File: config.mk
export PLATFORM = ihp-sg13g2
export DESIGN_NAME = mux_nto1_pipe
export DESIGN_NICKNAME = d
export VERILOG_FILES = /design/src/rtl/mux_nto1_pipe.sv
export SDC_FILE = /design/constraint.sdc
export NUM_CORES = 1
export LEC_CHECK = 0
export BUFFER_PORTS_ARGS = -buffer_cell sg13g2_buf_1
export CAP_MARGIN = 5
export CORE_MARGIN = 25
export CORE_UTILIZATION = 43
export CTS_BUF_LIST = sg13g2_buf_2
export DETAILED_ROUTE_END_ITERATION = 6
export PLACE_DENSITY = 0.9
export SETUP_SLACK_MARGIN = 0.5
export SLEW_MARGIN = 15
export SYNTH_ARGS = -nofsm -noshare
export SYNTH_HDL_FRONTEND = slang
export SYNTH_SLANG_ARGS = --single-unit
export TNS_END_PERCENT = 20
File: constraint.sdc
create_clock -name clk -period 1.1 [get_ports clk]
set_clock_uncertainty 0.15 [all_clocks]
set_input_delay 0.055 -clock clk [delete_from_list [all_inputs] [get_ports clk]]
set_output_delay 0.055 -clock clk [all_outputs]
set_load 0.05 [all_outputs]
File: src/rtl/mux_nto1_pipe.sv
// N:1 channel multiplexer feeding a single registered valid/ready stage.
// The stage carries one word, holds it under backpressure and counts pops.
module mux_nto1_pipe #(
   parameter int WIDTH = 8,
   parameter int N     = 4,
   parameter int SEL_W = 2,
   parameter int CNT_W = 16
) (
   input  logic               clk,
   input  logic               rst_n,
   input  logic [N*WIDTH-1:0] in_data,
   input  logic [N-1:0]       in_valid,
   output logic [N-1:0]       in_ready,
   input  logic [SEL_W-1:0]   sel,
   output logic [WIDTH-1:0]   out_data,
   output logic               out_valid,
   input  logic               out_ready,
   output logic               sel_err,
   output logic [CNT_W-1:0]   xfer_cnt
);

   logic [WIDTH-1:0] data_p0;
   logic             vld_p0;
   logic             sel_ok_p0;
   logic             stage_free;
   logic             load;
   logic             pop;

   logic [WIDTH-1:0] data_p1;
   logic             vld_p1;
   logic             err_p1;
   logic [CNT_W-1:0] cnt_p1;

   // Out-of-range selects exist only when N does not fill the select space.
   assign sel_ok_p0  = ({1'b0, sel} < (SEL_W+1)'(N));
   assign stage_free = !vld_p1 || out_ready;

   always_comb begin
      data_p0  = '0;
      vld_p0   = 1'b0;
      in_ready = '0;
      for (int i = 0; i < N; i++) begin
         if (sel == SEL_W'(i)) begin
            data_p0     = in_data[i*WIDTH +: WIDTH];
            vld_p0      = in_valid[i];
            in_ready[i] = stage_free && sel_ok_p0;
         end
      end
   end

   assign load = vld_p0 && stage_free && sel_ok_p0;
   assign pop  = vld_p1 && out_ready;

   // ---- p0 -> p1 register boundary ----
   always_ff @(posedge clk or negedge rst_n) begin
      if (!rst_n) begin
         vld_p1  <= 1'b0;
         data_p1 <= '0;
         err_p1  <= 1'b0;
         cnt_p1  <= '0;
      end else begin
         err_p1 <= !sel_ok_p0;
         if (load) begin
            data_p1 <= data_p0;
            vld_p1  <= 1'b1;
         end else if (pop) begin
            vld_p1  <= 1'b0;
         end
         if (pop)
            cnt_p1 <= cnt_p1 + CNT_W'(1);
      end
   end

   assign out_data  = data_p1;
   assign out_valid = vld_p1;
   assign sel_err   = err_p1;
   assign xfer_cnt  = cnt_p1;

endmodule

==> impl_metrics.py <==
metrics = {
    "power_and_ir_drop": {
        "p_comb_frac": 0.376,
        "p_leak_uw": 0.125,
        "clkPwrFrac": 0.097,
        "p_sw_uw": 837,
        "swShare": 0.281,
        "ir_drop_v": 0.00591,
        "p_per_area_nw_per_um2": 837,
        "pwr-share-seq": 0.527,
        "p_int_uw": 2140,
    },
    "final_layout": {
        "stdcell_count": 190,
        "mostFrequentLayoutCell": "buf_1",
        "fill_cells": 188,
        "diodes": 0,
        "nNetsFinal": 230,
        "final_util": 0.726,
        "final_cell_mix": "buf_1 (58), buf_8 (23), dfrbpq_2 (19)",
        "area_growth_pct": 57.0,
        "post_route_cells_drive_above_1_share": 0.347,
    },
    "synth": {
        "syn_area_um2": 2260,
        "synth_largest_area_cell": "dfrbpq_1",
        "syn_area_per_cell_um2": 24.3,
        "synth_fp_nets": 134,
        "synth_cell_type_count": 20,
        "ys_warn_count": 1,
        "ys_ff_latch": 25,
        "syn_inst": 93,
        "synth_top_area_share": 0.541,
        "ys_seq_area_frac": 0.541,
        "synth.area.top_cells": "dfrbpq_1 (54%), mux4_1 (15%), xnor2_1 (8.3%)",
    },
    "placement": {
        "dp_slack_ns": -0.0359,
        "gp_congestion": 0.618,
        "port_buffers": 69,
        "post-dp-hpwl_um": 4840,
        "dp.cells": 180,
    },
    "routing": {
        "dr_wl_metal3_um": 3300,
        "wl_per_cell_um": 32.5,
        "drt-initial-drc-count": 38,
        "via_count": 1054,
        "viasPerCell": 5.55,
        "drc": 0,
        "metal4WireLength_um": 70,
        "drtPass1Iterations": 4,
        "wl_um": 6170,
        "drtAntennaViolNets": 0,
        "wl_metal2_um": 2800,
    },
    "timing": {
        "timing.final.crit_share": 1.13,
        "finalWorstSetupSlack_ns": -0.142,
        "fmax_ghz": 0.805,
        "min_period_ns": 1.24,
        "setup_violations": 10,
        "maxSlewHeadroom": 0.903,
        "setup-tns-final_ns": -0.574,
        "grt_setup_unrepaired": "yes",
        "maxSlewViolCount": 0,
        "drv_fanout": 0,
        "tightest_slew_ns": 0.243,
        "whs_ns": -0.00820,
        "hold_viol": 1,
    },
    "clock_tree": {
        "root_buffer": "buf_2",
        "path_clk_slew_ns": 0.08,
        "clockBufferDepth": 2,
        "cts_buffers": 5,
        "clock-sinks": 25,
        "worstSkewPairLatency_ns": 0.21,
        "cts_htree_levels": 2,
        "cts_tree": "built",
    },
    "worst_setup_path": {
        "crit_chain": "nand4_1 -> nor4_2 -> nand4_1 -> xnor2_1",
        "path_depth": 4,
        "critPathMaxStageDelay_ns": 0.24,
        "crit_type": "flip-flop to flip-flop",
        "reg2reg_slack_ns": -0.14,
        "cp_max_fo": 3,
        "slowest_stage": "nor4_2",
        "start_kind": "flip-flop",
        "cp_common_cell": "nand4_1",
        "cp_num_buf_inv": 0,
        "rr_startpoint": "xfer_cnt[5]",
        "reg2regPathDepth": 4,
        "arrival_ns": 1.19,
        "endpoint_kind": "flip-flop",
        "r2r_end": "xfer_cnt[15]",
        "cpLargestDelayFamily": "simple AND/OR/NAND/NOR gates",
        "critPathRequiredTime_ns": 1.05,
    },
    "hold_path": {
        "whs_path_depth": 4,
        "min_path_type": "input pin to flip-flop",
        "hold_end": "xfer_cnt[0]",
        "hp-start": "out_ready",
    },
    "die": {
        "initial_core_util": 0.462,
        "die_w_um": 123,
        "die_h_um": 123,
        "tap_cells": 0,
        "ios": 71,
        "die-area_um2": 15000,
        "rows": 18,
        "core_region_area_um2": 4900,
    },
    "global_route": {
        "grt_pass1_wl_um": 8780,
        "grt_max_degree": 9,
        "grt_pass1_vias": 1209,
        "antenna_found_initial": 0,
        "overflow": 0,
        "grtUsageTotal": 0.0539,
    },
    "status": {
        "outcome": "finished, violations left",
        "failed_checks": "hold timing, setup timing",
    },
    "flow_run": {
        "maxCapViolCount": 0,
    },
}
flip-flops by register name (all words and copies together), names as in the netlist:
name       count
xfer_cnt      16
out_data       8
out_valid      1
layer usage:
metal / vias up / part of all wire / GRT usage
Metal5: - / 0 / 0
Metal4: 0 / 0.011 / 0.00358
Metal3: 14 / 0.53 / 0.103
Metal2: 485 / 0.45 / 0.109
Metal1: 555 / - / -
through the flow:
step / instance area [µm²] / total power [µW]
final: 3550 / 2980
after global routing: 3550 / 3090
after floorplan: 2280 / 2080
after CTS: 3310 / 2830
after global placement: 2920 / 2310
after detailed placement: 2920 / 2330
synthesized netlist by cell type (all sizes together):
cell    count
inv         2
nand3       7
tielo       1
nor2        2
nand4       4
or2         1
nand2       6
xnor2      13
nor4        1
and3        2
mux2        8
nor3        3
mux4        9
nand2b      1
buf         4
xor2        3
dfrbpq     25
nor2b       1
how the worst max path moves through the flow:
stage,startpoint,end,slack [ns]
final,xfer_cnt[5],xfer_cnt[15],-0.14
after detailed placement,xfer_cnt[8],xfer_cnt[15],-0.04
after CTS,xfer_cnt[5],xfer_cnt[15],-0.12
after global placement,xfer_cnt[8],xfer_cnt[15],0.02
after floorplan,out_valid,xfer_cnt[11],-0.14
after global routing,xfer_cnt[5],xfer_cnt[14],-0.21
cell families after synthesis:
family / share of synthesized area
buffers and inverters: 0.0184
AND/OR/NAND/NOR: 0.119
flip-flops: 0.541
XOR/XNOR: 0.103
multiplexers: 0.216
other: 0.00321
repair_timing:
item	in CTS	in global routing
pin swaps	10	7
endpoints found under the setup margin	54	54
setup buffers	0	2
endpoints found under the hold margin	2	0
resized for setup	59	40
power by group through the flow:
stage | Combinational, µW | Sequential, µW | Clock (µW)
global placement | 761 | 1550 | 0
CTS | 993 | 1540 | 293
detailed placement | 778 | 1550 | 0
finish | 1120 | 1570 | 290
floorplan | 202 | 1870 | 0
global route | 1180 | 1580 | 334
final cells by class:
cell class                 count  area [µm²]  share of cell area
multi-input combinational     61        1020               0.286
tie                            1        7.26             0.00204
inverter                       2        10.9             0.00306
clock buffer                   5        45.4              0.0128
clock inverter                 3        16.3             0.00459
timing repair buffer          93        1200               0.337
sequential                    25        1260               0.354
worst reg2reg max path, stage delays in order, from the launching register on:
cell and delay [ns]:
dfrbpq_2 0.22, nand4_1 0.19, nor4_2 0.24, nand4_1 0.19
xnor2_1 0.14
Note: power is estimated with default switching activity, not from simulation.
